==> src/rtl/ssd1306_spi_tx.sv <==
// ---------------------------------------------------------------------------
// ssd1306_spi_tx
//   Write-only 4-wire SPI transmitter (mode 0) for an SSD1306-style panel.
//   Words are queued with their D/C flag in a small FIFO. A five-state FSM
//   serialises each word. Back-to-back words are sent as one chip-select
//   burst. Every FSM state lasts CLK_DIV clk_in cycles.
//
// Ports
//   clk_in, resetn   : clock (rising edge); asynchronous active-low reset
//   in_valid/in_ready: write handshake. in_ready is registered and means
//                      "FIFO not full".
//   in_data, in_dc   : word to send and its D/C flag (1 = data, 0 = command)
//   busy             : FSM not idle, or FIFO holds words
//   fifo_level       : number of occupied FIFO entries
//   spi_ncs/spi_dnc/spi_clk/spi_mosi : panel pins. Each is driven straight
//                      from a flop.
// ---------------------------------------------------------------------------
module ssd1306_spi_tx #(
  parameter int DATA_W     = 8,
  parameter int CLK_DIV    = 2,
  parameter int FIFO_DEPTH = 4,
  parameter int MSB_FIRST  = 1
) (
  input  logic                             clk_in,
  input  logic                             resetn,
  input  logic                             in_valid,
  output logic                             in_ready,
  input  logic [DATA_W-1:0]                in_data,
  input  logic                             in_dc,
  output logic                             busy,
  output logic [$clog2(FIFO_DEPTH+1)-1:0]  fifo_level,
  output logic                             spi_ncs,
  output logic                             spi_dnc,
  output logic                             spi_clk,
  output logic                             spi_mosi
);

  localparam int AW = $clog2(FIFO_DEPTH);
  localparam int LW = $clog2(FIFO_DEPTH + 1);
  localparam int DW = (CLK_DIV > 1) ? $clog2(CLK_DIV) : 1;
  localparam int BW = $clog2(DATA_W + 1);

  typedef enum logic [2:0] {
    ST_IDLE,
    ST_GUARD,
    ST_SETUP,
    ST_SHIFT_HI,
    ST_SHIFT_LO
  } state_e;

  // -------------------------------------------------------------------------
  // Word FIFO: {dc, data} per entry. The pointers wrap naturally because
  // the depth is a power of two.
  // -------------------------------------------------------------------------
  logic [DATA_W:0] mem_q [FIFO_DEPTH];
  logic [AW-1:0]   wr_ptr_q, wr_ptr_d;
  logic [AW-1:0]   rd_ptr_q, rd_ptr_d;
  logic [LW-1:0]   count_q,  count_d;
  logic            in_ready_q, in_ready_d;
  logic            push, pop, empty;
  logic [DATA_W:0] head;

  assign push  = in_valid && in_ready_q;
  assign empty = (count_q == '0);
  assign head  = mem_q[rd_ptr_q];

  always_comb begin
    wr_ptr_d   = wr_ptr_q + AW'(push);
    rd_ptr_d   = rd_ptr_q + AW'(pop);
    // pop is only raised when the FIFO is non-empty, and push only when it
    // is not full, so the count stays within 0..FIFO_DEPTH.
    count_d    = count_q + LW'(push) - LW'(pop);
    in_ready_d = (count_d != LW'(FIFO_DEPTH));
  end

  always_ff @(posedge clk_in or negedge resetn) begin
    if (!resetn) begin
      wr_ptr_q   <= '0;
      rd_ptr_q   <= '0;
      count_q    <= '0;
      in_ready_q <= 1'b1;
    end else begin
      wr_ptr_q   <= wr_ptr_d;
      rd_ptr_q   <= rd_ptr_d;
      count_q    <= count_d;
      in_ready_q <= in_ready_d;
    end
  end

  // Storage needs no reset: the pointers and the count define validity.
  always_ff @(posedge clk_in) begin
    if (push) mem_q[wr_ptr_q] <= {in_dc, in_data};
  end

  assign in_ready   = in_ready_q;
  assign fifo_level = count_q;

  // -------------------------------------------------------------------------
  // FSM process 1: state register and datapath registers
  // -------------------------------------------------------------------------
  state_e            state_q, state_d;
  logic [DW-1:0]     div_q, div_d;
  logic [BW-1:0]     bit_cnt_q, bit_cnt_d;
  logic [DATA_W-1:0] shreg_q, shreg_d;
  logic              dc_q, dc_d;
  logic              div_end;

  assign div_end = (div_q == DW'(CLK_DIV - 1));

  always_ff @(posedge clk_in or negedge resetn) begin
    if (!resetn) begin
      state_q   <= ST_IDLE;
      div_q     <= '0;
      bit_cnt_q <= '0;
      shreg_q   <= '0;
      dc_q      <= 1'b0;
    end else begin
      state_q   <= state_d;
      div_q     <= div_d;
      bit_cnt_q <= bit_cnt_d;
      shreg_q   <= shreg_d;
      dc_q      <= dc_d;
    end
  end

  // -------------------------------------------------------------------------
  // FSM process 2: next state, divider, bit count, shifter, FIFO pop
  // -------------------------------------------------------------------------
  always_comb begin
    state_d   = state_q;
    div_d     = div_q;
    bit_cnt_d = bit_cnt_q;
    shreg_d   = shreg_q;
    dc_d      = dc_q;
    pop       = 1'b0;

    unique case (state_q)
      // IDLE does not wait out a divider period. It picks up the head word
      // on the first cycle the FIFO is non-empty.
      ST_IDLE: begin
        if (!empty) begin
          pop       = 1'b1;
          shreg_d   = head[DATA_W-1:0];
          dc_d      = head[DATA_W];
          bit_cnt_d = '0;
          div_d     = '0;
          state_d   = ST_SETUP;
        end
      end

      ST_GUARD: begin
        if (div_end) begin
          div_d   = '0;
          state_d = ST_IDLE;
        end else begin
          div_d = div_q + DW'(1);
        end
      end

      ST_SETUP: begin
        if (div_end) begin
          div_d   = '0;
          state_d = ST_SHIFT_HI;
        end else begin
          div_d = div_q + DW'(1);
        end
      end

      // Leaving the high phase counts one bit. The shifter advances on entry
      // to SHIFT_LO, except after the last bit, so MOSI holds the final bit.
      ST_SHIFT_HI: begin
        if (div_end) begin
          div_d     = '0;
          bit_cnt_d = bit_cnt_q + BW'(1);
          state_d   = ST_SHIFT_LO;
          if (bit_cnt_q != BW'(DATA_W - 1)) begin
            shreg_d = (MSB_FIRST != 0) ? (shreg_q << 1) : (shreg_q >> 1);
          end
        end else begin
          div_d = div_q + DW'(1);
        end
      end

      ST_SHIFT_LO: begin
        if (div_end) begin
          div_d = '0;
          if (bit_cnt_q == BW'(DATA_W)) begin
            if (!empty) begin
              // Burst: chip select stays low straight into the next SETUP.
              pop       = 1'b1;
              shreg_d   = head[DATA_W-1:0];
              dc_d      = head[DATA_W];
              bit_cnt_d = '0;
              state_d   = ST_SETUP;
            end else begin
              state_d = ST_GUARD;
            end
          end else begin
            state_d = ST_SHIFT_HI;
          end
        end else begin
          div_d = div_q + DW'(1);
        end
      end

      default: begin
        state_d = ST_IDLE;
        div_d   = '0;
      end
    endcase
  end

  // -------------------------------------------------------------------------
  // FSM process 3: pin values. They are computed from the next state and
  // registered, so the pins line up with state_q without any combinational
  // path to the outputs.
  // -------------------------------------------------------------------------
  logic ncs_q, ncs_d;
  logic sclk_q, sclk_d;
  logic mosi_q, mosi_d;
  logic dnc_q, dnc_d;

  always_comb begin
    ncs_d  = !((state_d == ST_SETUP) || (state_d == ST_SHIFT_HI) ||
               (state_d == ST_SHIFT_LO));
    sclk_d = (state_d == ST_SHIFT_HI);
    mosi_d = (MSB_FIRST != 0) ? shreg_d[DATA_W-1] : shreg_d[0];
    // dc only changes when a word is loaded, so D/C can only move at a SETUP
    // entry, which is always while SCLK is low.
    dnc_d  = dc_d;
  end

  always_ff @(posedge clk_in or negedge resetn) begin
    if (!resetn) begin
      ncs_q  <= 1'b1;
      sclk_q <= 1'b0;
      mosi_q <= 1'b0;
      dnc_q  <= 1'b0;
    end else begin
      ncs_q  <= ncs_d;
      sclk_q <= sclk_d;
      mosi_q <= mosi_d;
      dnc_q  <= dnc_d;
    end
  end

  assign spi_ncs  = ncs_q;
  assign spi_clk  = sclk_q;
  assign spi_mosi = mosi_q;
  assign spi_dnc  = dnc_q;
  assign busy     = (state_q != ST_IDLE) || !empty;

endmodule

==> config.mk <==
export PLATFORM = ihp-sg13g2
export DESIGN_NAME = ssd1306_spi_tx
export DESIGN_NICKNAME = d
export VERILOG_FILES = /design/src/rtl/ssd1306_spi_tx.sv
export SDC_FILE = /design/constraint.sdc
export NUM_CORES = 1
export LEC_CHECK = 0
export ABC_AREA = 0
export BUFFER_PORTS_ARGS = -buffer_cell sg13g2_buf_2
export CAP_MARGIN = 10
export CORE_AREA = 24 24 150 184
export CTS_BUF_LIST = sg13g2_buf_4 sg13g2_buf_8 sg13g2_buf_16
export DETAILED_ROUTE_END_ITERATION = 16
export DIE_AREA = 0 0 174 208
export HOLD_SLACK_MARGIN = 0.02
export SYNTH_ARGS = -nofsm -noshare
export SYNTH_HDL_FRONTEND = slang
export SYNTH_SLANG_ARGS = --single-unit
==> constraint.sdc <==
create_clock -name clk_in -period 1.3 [get_ports clk_in]
set_input_delay 0.26 -clock clk_in [delete_from_list [all_inputs] [get_ports clk_in]]
set_output_delay 0.26 -clock clk_in [all_outputs]
set_load 0.02 [all_outputs]
==> flow_summary.json, run 1 <==
{
  "vias": 1972,
  "synth_seq_cells": 63,
  "crit_type": "reg -> reg",
  "synthMuxAreaShare": 0.232,
  "synth-simple-area-share": 0.0931,
  "initial_core_util": 0.277,
  "rows": 41,
  "die_area_um2": 36200,
  "final_net_count": 335,
  "relSlewSlack": 0.892,
  "power_w": 0.00929,
  "taps": 0,
  "cts_hold_buffers": 0,
  "synth_area_leaders": "dfrbpq_1, mux2_1, mux4_1",
  "switchingPower_w": 0.00207,
  "synthesis.instances": 239,
  "p_per_area_nw_per_um2": 1380,
  "drtIter0Drc": 105,
  "rsz0062_at_grt": "true",
  "cts_sinks": 63,
  "synth_comb_area_leader": "multiplexers",
  "htreeDepth": 4,
  "ios": 21,
  "whs_ns": 0.187,
  "clock-root-buffer": "buf_8",
  "setup_viol": 0,
  "grtUsageTotal": 0.0331,
  "insertion_delay_ns": 0.29,
  "design_area_um2": 6730,
  "worstMarginPinSlew_ns": 0.270,
  "maxCapViolations": 0,
  "syn2layout_area_growth_pct": 24.6,
  "power_frac_comb": 0.261,
  "syn_avg_cell_area_um2": 22.6,
  "drv_fanout": 1,
  "yosysUniqueCellTypes": 27,
  "power.internal_w": 0.00721,
  "crit_path_end_kind": "register",
  "synth_top_area_cell": "dfrbpq_1",
  "clock_path_buffers": 2,
  "startpoint_type": "register",
  "drv_slew": 0,
  "core_area_um2": 19500,
  "dpl_cell_area_um2": 5940,
  "synth-compound-area-share": 0.0578,
  "finalCriticalPeriod_ns": 1.26,
  "grt_pass1_vias": 2018,
  "gp_congestion": 0.466,
  "yosys_warnings": 1,
  "grt_overflow": 0,
  "cts_buffers": 17,
  "layout-drive-gt1-share": 0.146,
  "hold_class": "in -> reg",
  "antenna_left": 0,
  "yosysTopAreaCellShare": 0.572,
  "dp_hpwl_mm": 6.17,
  "synth_area_um2": 5400,
  "tritoncts": "built",
  "clkPwrFrac": 0.270,
  "seqPwrFrac": 0.469,
  "finalHoldViolCount": 0,
  "cp.arrival_ns": 1.43,
  "antenna_found_initial": 0,
  "crit_fanout": 7,
  "vdd_drop_max_v": 0.00985,
  "power.leakage_nw": 846,
  "required_ns": 1.47,
  "wirelength_mm": 8.36,
  "drt_drc_violations_left": 0,
  "violations": "max-fanout violations",
  "die_w_um": 174,
  "fin_crit_sh": 0.971,
  "tns_ns": 0,
  "finalClockSkew_ns": 0.00463,
  "post_drt_wl_per_cell_um": 26.0,
  "synth-xor-area-share": 0.0161,
  "port_buffers": 20,
  "multi_input_comb_area_um2": 2160,
  "antenna_cells": 0,
  "outcome": "finished with violations",
  "final-seq-area_um2": 3090,
  "clkTransAtPathRegs_ns": 0.03,
  "switching_share": 0.223,
  "fmax_ghz": 0.792,
  "first_pass_iters": 4,
  "ff2ff_setup_slack_ns": 0.04,
  "grt_max_degree": 17,
  "grt_pass1_wl_mm": 13.3,
  "fill_cells": 1227,
  "viasPerCell": 6.12,
  "fp.dieH_um": 208,
  "seq_area_frac_synth": 0.572
}
## flip-flops by register name, summed over array words and instances, names as in the netlist, 2 cells and up
name / cells
bit_cnt_q: 4
fifo_level: 3
mem_q: 36
rd_ptr_q: 2
shreg_q: 8
state_q: 3
wr_ptr_q: 2
## Yosys cell counts
master / n
o21ai_1: 16
nand4_1: 2
nand3b_1: 2
buf_8: 1
a22oi_1: 3
a21oi_1: 9
dfrbpq_1: 63
tiehi: 1
nor3_2: 1
nor3_1: 8
nand2_1: 10
and2_1: 1
a21o_1: 3
buf_1: 9
xnor2_1: 4
inv_1: 9
nor2_1: 14
buf_4: 1
mux4_1: 9
or2_1: 4
nor2_2: 1
nand2b_1: 7
a221oi_1: 1
nor2b_1: 3
nand3_1: 5
mux2_1: 50
xor2_1: 2
## cells in the final DEF, fill, tap and decap left out, types with 3 or more instances in the layout
cell type / instances
nor2_1: 14
xnor2_1: 4
a21o_1: 3
nand3_1: 5
buf_8: 6
nor2b_1: 3
or2_1: 4
a22oi_1: 3
buf_16: 16
mux2_1: 50
tiehi: 36
o21ai_1: 16
nand2b_1: 7
dfrbpq_1: 62
mux4_1: 9
buf_1: 15
inv_1: 10
a21oi_1: 8
nor3_1: 8
buf_2: 21
nand2_1: 10
## power groups by stage
stage,registers (W),clock network (W),logic (W)
finish,0.00436,0.00251,0.00242
detailed placement,0.00438,0,0.00242
global route,0.00445,0.00263,0.00265
global placement,0.00436,0,0.00237
floorplan,0.00423,0,0.00192
CTS,0.00437,0.00255,0.00242
## kinds of logic (layout without fill, tap and decap cells)
kind of cell	count (synthesis)	after routing
AND/OR/NAND/NOR	58	58
multiplexers	59	59
buffers and inverters	20	68
XOR/XNOR	6	6
flip-flops	63	63
AO/OA/AOI/OAI	32	32
other	1	36
## worst max-delay path, cell delays in order, from the launching register on
cell	delay, ns
dfrbpq_1	0.23
or2_1	0.18
nor3_1	0.26
a22oi_1	0.22
a21o_1	0.15
a21o_1	0.11
## cell type report
type | instances | area share
flip-flops and latches | 63 | 0.459
tie cells | 36 | 0.0388
clock inverters | 1 | 0.000809
inverters | 9 | 0.00728
clock buffers | 17 | 0.111
repair buffers | 41 | 0.0620
multi-input cells | 155 | 0.321
## metrics by stage
| step | worst slack (ns) | utilization | cells |
|---|---|---|---|
| 3_3_place_gp | 0.128 | 0.305 | 301 |
| 2_1_floorplan | 0.158 | - | 274 |
| 3_5_place_dp | 0.0757 | 0.305 | 301 |
| 5_1_grt | -0.0301 | 0.345 | 322 |
| 6_report | 0.0378 | 0.345 | 322 |
| 4_1_cts | 0.00976 | 0.344 | 319 |
## repair_timing
action | CTS | global route
setup buffers | 0 | 3
setup endpoints to repair | 1 | 4
resized for setup | 0 | 2
pin swaps | 1 | 2
## worst paths after layout
check | from | endpoint | cells after the start
max reg2reg | state_q[0] | bit_cnt_q[3] | 5
max | state_q[0] | bit_cnt_q[3] | 5
min reg2reg | shreg_q[0] | shreg_q[0] | 2
min | in_data[5] | mem_q[2][5] | 2
max in group asynchronous | resetn | wr_ptr_q[0] | 2
min in group asynchronous | resetn | spi_clk | 1
## layer usage
layer   GRT usage  vias up  wire length (µm)
Metal5          0        -                 3
Metal4          0        2               147
Metal3     0.0502       37              3580
Metal2     0.0868      893              4630
Metal1          -     1040                 -
No activity file was read; power rests on OpenSTA's default activity.
==> run 2: changes to the inputs <==
- ABC_CLOCK_PERIOD_IN_PS: not set -> 1200
- clock period: 1.3 -> 1.2 ns (I/O delays scaled with it)
==> run 2 against run 1 <==
Against the previous run:
- the flow still finishes with violations (max-fanout violations)
- critical endpoint is now busy
- first-iteration DRC count is 16% lower
- via count is 2.7% higher
- critical path type is now reg -> out
- flip-flop and latch count unchanged
- cell count increased by 4.7%
==> flow_summary.json, run 2 (synthesis gave the netlist of run 1 again) <==
{
  "antenna_cells": 0,
  "startpoint_type": "register",
  "wirelength_mm": 8.50,
  "pre_cts_ws_ns": 0.0327,
  "die_w_um": 174,
  "multi_input_comb_area_um2": 2160,
  "tns_ns": 0,
  "grt_pass1_wl_mm": 13.6,
  "clock_path_buffers": 2,
  "cts_buffers": 17,
  "grt_max_degree": 17,
  "vias": 2026,
  "layout-drive-gt1-share": 0.163,
  "fmax_ghz": 0.877,
  "finalCoreUtilization": 0.352,
  "ff2ff_setup_slack_ns": 0.06,
  "required_ns": 0.96,
  "wl_metal4_um": 189,
  "gp_congestion": 0.466,
  "core_area_um2": 19500,
  "drtIter0Drc": 88,
  "maxCapViolations": 0,
  "crit_fanout": 2,
  "die_area_um2": 36200,
  "initial_core_util": 0.277,
  "port_buffers": 20,
  "p_per_area_nw_per_um2": 1490,
  "regMostFlops": "mem_q",
  "crit_path_end_kind": "output port",
  "ios": 21,
  "finalHoldViolCount": 0,
  "metal3_wirelength_mm": 3.57,
  "grtUsageTotal": 0.0339,
  "power.leakage_nw": 841,
  "rsz0062_at_grt": "true",
  "rows": 41,
  "fin_crit_sh": 0.950,
  "finalWorstSetupSlack_ns": 0.0594,
  "fill_cells": 1210,
  "highest-signal-layer": "Metal4",
  "largest_reg_flops": 36,
  "whs_ns": 0.162,
  "worstMarginPinSlew_ns": 0.223,
  "r2r-end": "shreg_q[1]",
  "taps": 0,
  "worstRegToRegCells": 7,
  "insertion_delay_ns": 0.29,
  "reg_top3": "mem_q x36, shreg_q x8, bit_cnt_q x4",
  "final-seq-area_um2": 3090,
  "final_common_cell": "dfrbpq_1",
  "power_w": 0.0102,
  "clkTransAtPathRegs_ns": 0.03,
  "drv_fanout": 1,
  "antenna_found_initial": 0,
  "dp_hpwl_mm": 6.31,
  "violations": "max-fanout violations",
  "holdPathStages": 2,
  "final_cell_mix": "dfrbpq_1, mux2_1, tiehi",
  "htreeDepth": 4,
  "cts_hold_buffers": 0,
  "outcome": "finished with violations",
  "tritoncts": "built",
  "hold_class": "in -> reg",
  "crit_type": "reg -> out",
  "relSlewSlack": 0.911,
  "first_pass_iters": 4,
  "rr_startpoint": "state_q[1]",
  "cp.arrival_ns": 0.90,
  "drt_drc_violations_left": 0,
  "antenna_left": 0,
  "drv_slew": 0,
  "hold_start": "in_data[1]",
  "wl_metal2_mm": 4.74,
  "vdd_drop_max_v": 0.0104,
  "viasPerCell": 6.01,
  "finalClockSkew_ns": 0.00677,
  "fp.dieH_um": 208,
  "hold_path_end": "mem_q[3][1]",
  "setup_viol": 0,
  "finalCriticalPeriod_ns": 1.14,
  "post_drt_wl_per_cell_um": 25.2,
  "grt_overflow": 0,
  "clock-root-buffer": "buf_8",
  "final_net_count": 350,
  "cts_sinks": 63,
  "syn2layout_area_growth_pct": 27.2,
  "grt_pass1_vias": 2090
}
## run 2: metal layers
layer / track usage / vias up
Metal5: 0 / -
Metal4: 0.000375 / 0
Metal3: 0.0515 / 41
Metal2: 0.0882 / 908
Metal1: - / 1077
## run 2: what timing repair did
item / CTS / global route
setup buffers: 2 / 3
pin swaps: 1 / 2
setup endpoints to repair: 1 / 13
gates resized for setup: 2 / 5
## run 2: layout make-up
cell class                      count  area share
Clock buffer                       17       0.109
Clock inverter                      1    0.000793
Inverter                            9     0.00713
Multi-Input combinational cell    155       0.315
Sequential cell                    63       0.450
Tie cell                           36      0.0380
Timing Repair Buffer               56      0.0803
## run 2: how the worst max path moves through the flow
stage	start	to	slack (ns)	cells past startpoint
floorplan	rd_ptr_q[0]	shreg_q[7]	0.06	4
global placement	in_valid	mem_q[3][5]	0.07	6
detailed placement	state_q[1]	shreg_q[5]	0.03	6
CTS	fifo_level[0]	busy	0.02	4
global route	state_q[1]	shreg_q[7]	-0.01	7
finish	fifo_level[1]	busy	0.06	4
## run 2: stage by stage
stage	instance area (µm²)	std cells
2_1_floorplan	5650	274
3_3_place_gp	6040	314
3_5_place_dp	6040	314
4_1_cts	6810	334
5_1_grt	6870	337
6_report	6870	337
## run 2: worst max-delay path, cell delays in order (launching register included)
cell	delay, ns
dfrbpq_1	0.18
nor3_2	0.12
buf_2	0.11
nand3_1	0.09
buf_2	0.12
## run 2: power breakdown
| part | switching, W | internal [W] | total (W) |
|---|---|---|---|
| clock | 0.000725 | 0.00199 | 0.00272 |
| combinational | 0.00120 | 0.00168 | 0.00288 |
| sequential | 0.000361 | 0.00427 | 0.00463 |
==> run 3: changes to the inputs <==
- MAX_ROUTING_LAYER: not set -> Metal4
==> run 3 against run 2 <==
Against the previous run:
- the flow still finishes with violations (max-fanout violations)
- count of clock-buffer cells in the layout is the same
- total power shrank 0.16%
- cell count is the same
- flip-flop and latch count is the same
- critical path depth is the same
- worst hold slack gained 0.0042 ns
- non-clock buffer count is the same
- clock skew shrank 0.0013 ns
- wire length shrank 0.60%
- die area is the same
- highest routed layer unchanged
==> flow_summary.json, run 3 (synthesis gave the netlist of run 1 again) <==
{
  "outcome": "finished with violations",
  "violations": "max-fanout violations",
  "crit_buf_inv": 2,
  "crit_top_cell": "buf_2",
  "clock-root-buffer": "buf_8",
  "cts_buffers": 17,
  "regMostFlops": "mem_q",
  "finalCriticalPeriod_ns": 1.13,
  "fp.dieH_um": 208,
  "layout-drive-gt1-share": 0.160,
  "crit_path_end_kind": "output port",
  "cp.arrival_ns": 0.89,
  "drtIter0Drc": 85,
  "r2r-end": "bit_cnt_q[2]",
  "hold_class": "in -> reg",
  "finalClockSkew_ns": 0.00548,
  "cp_slowest_cell": "dfrbpq_1",
  "initial_core_util": 0.277,
  "vias": 2027,
  "dp.cells": 314,
  "seqPwrFrac": 0.453,
  "dpl_cell_area_um2": 6040,
  "rr_startpoint": "bit_cnt_q[0]",
  "gp_congestion": 0.572,
  "largest_reg_flops": 36,
  "dp_hpwl_mm": 6.31,
  "die_w_um": 174,
  "wirelength_mm": 8.45,
  "power.internal_w": 0.00794,
  "antenna_cells": 0,
  "tns_ns": 0,
  "required_ns": 0.96,
  "clkPwrFrac": 0.266,
  "startpoint_type": "register",
  "ff2ff_setup_slack_ns": 0.09,
  "critPathTopFamily": "buffers and inverters",
  "design_area_um2": 6860,
  "switching_share": 0.223,
  "final_net_count": 350,
  "holdPathStages": 2,
  "taps": 0,
  "whs_ns": 0.166,
  "rsz0062_at_grt": "true",
  "core_area_um2": 19500,
  "maxCapViolations": 0,
  "slowest_delay_ns": 0.18,
  "rows": 41,
  "worstRegToRegCells": 7,
  "switchingPower_w": 0.00227,
  "worstMarginPinSlew_ns": 0.211,
  "relSlewSlack": 0.916,
  "hold_start": "in_data[1]",
  "syn2layout_area_growth_pct": 27.2,
  "antenna_found_initial": 0,
  "grt_pass1_vias": 2104,
  "ios": 21,
  "crit_path_cell_trace": "nor3_2, buf_2, nand3_1, buf_2",
  "pre_cts_ws_ns": 0.0327,
  "finalHoldViolCount": 0,
  "grt_overflow": 0,
  "drv_slew": 0,
  "die_area_um2": 36200,
  "fmax_ghz": 0.885,
  "crit_type": "reg -> out",
  "power.leakage_nw": 841,
  "antenna_left": 0,
  "final_cell_mix": "dfrbpq_1, mux2_1, tiehi",
  "critical_path_depth": 4,
  "crit_fanout": 2,
  "p_per_area_nw_per_um2": 1490,
  "reg_top3": "mem_q x36, shreg_q x8, bit_cnt_q x4",
  "fill_cells": 1209,
  "grtUsageTotal": 0.0472,
  "vdd_drop_max_v": 0.0104,
  "grt_pass1_wl_mm": 13.6,
  "viasPerCell": 6.01,
  "tritoncts": "built",
  "htreeDepth": 4,
  "port_buffers": 20,
  "final_common_cell": "dfrbpq_1",
  "drt_drc_violations_left": 0,
  "cts_sinks": 63,
  "cts_hold_buffers": 0,
  "post_drt_wl_per_cell_um": 25.1,
  "drv_fanout": 1,
  "clock_path_buffers": 2,
  "grt_max_degree": 17,
  "setup_viol": 0,
  "finalWorstSetupSlack_ns": 0.0702,
  "layoutNonFillerInstCount": 337,
  "hold_path_end": "mem_q[3][1]",
  "clkTransAtPathRegs_ns": 0.03,
  "power_frac_comb": 0.281,
  "insertion_delay_ns": 0.29,
  "fin_crit_sh": 0.941,
  "first_pass_iters": 4
}
==> run 3: cell count changes in the layout (fill, tap and decap cells not counted) <==
cell    previous run  this run
nor2_1            13        14
nor2_2             2         1
==> run 3: cell type report <==
cell class / instances / area (µm²) / area share
clock buffer: 17 / 749 / 0.109
clock inverter: 1 / 5.44 / 0.000793
inverter: 9 / 49.0 / 0.00714
multi-input combinational: 155 / 2160 / 0.314
sequential: 63 / 3090 / 0.450
tie: 36 / 261 / 0.0381
timing repair buffer: 56 / 552 / 0.0804
==> run 3: power groups by stage <==
stage	logic, W	registers (W)	clock network (W)
final	0.00287	0.00463	0.00271
after global routing	0.00315	0.00472	0.00285
after CTS	0.00282	0.00464	0.00276
after detailed placement	0.00279	0.00465	0
after global placement	0.00273	0.00464	0
after floorplan	0.00208	0.00458	0
==> run 3: worst max path at each step <==
stage | from | to | slack, ns
floorplan | rd_ptr_q[0] | shreg_q[7] | 0.06
global placement | in_valid | mem_q[3][5] | 0.07
detailed placement | state_q[1] | shreg_q[5] | 0.03
CTS | fifo_level[0] | busy | 0.02
global route | fifo_level[2] | busy | -0.003
finish | fifo_level[1] | busy | 0.07
==> run 3: metrics by stage <==
stage | utilization | total power [W]
5_1_grt | 0.352 | 0.0107
2_1_floorplan | - | 0.00667
3_3_place_gp | 0.310 | 0.00737
6_report | 0.352 | 0.0102
3_5_place_dp | 0.310 | 0.00744
4_1_cts | 0.350 | 0.0102
==> run 3: what timing repair did <==
action / 4_1_cts / 5_1_grt
setup endpoints to repair: 1 / 13
setup buffers: 2 / 3
resized for setup: 2 / 4
hold endpoints to repair: 0 / 0
pin swaps: 1 / 2
==> run 3: layer usage <==
| layer | vias to the layer above | global-route usage | routed length [µm] |
|---|---|---|---|
| Metal1 | 1077 | - | - |
| Metal2 | 905 | 0.0878 | 4630 |
| Metal3 | 45 | 0.0519 | 3560 |
| Metal4 | 0 | 0.000375 | 254 |
| Metal5 | - | - | 0 |
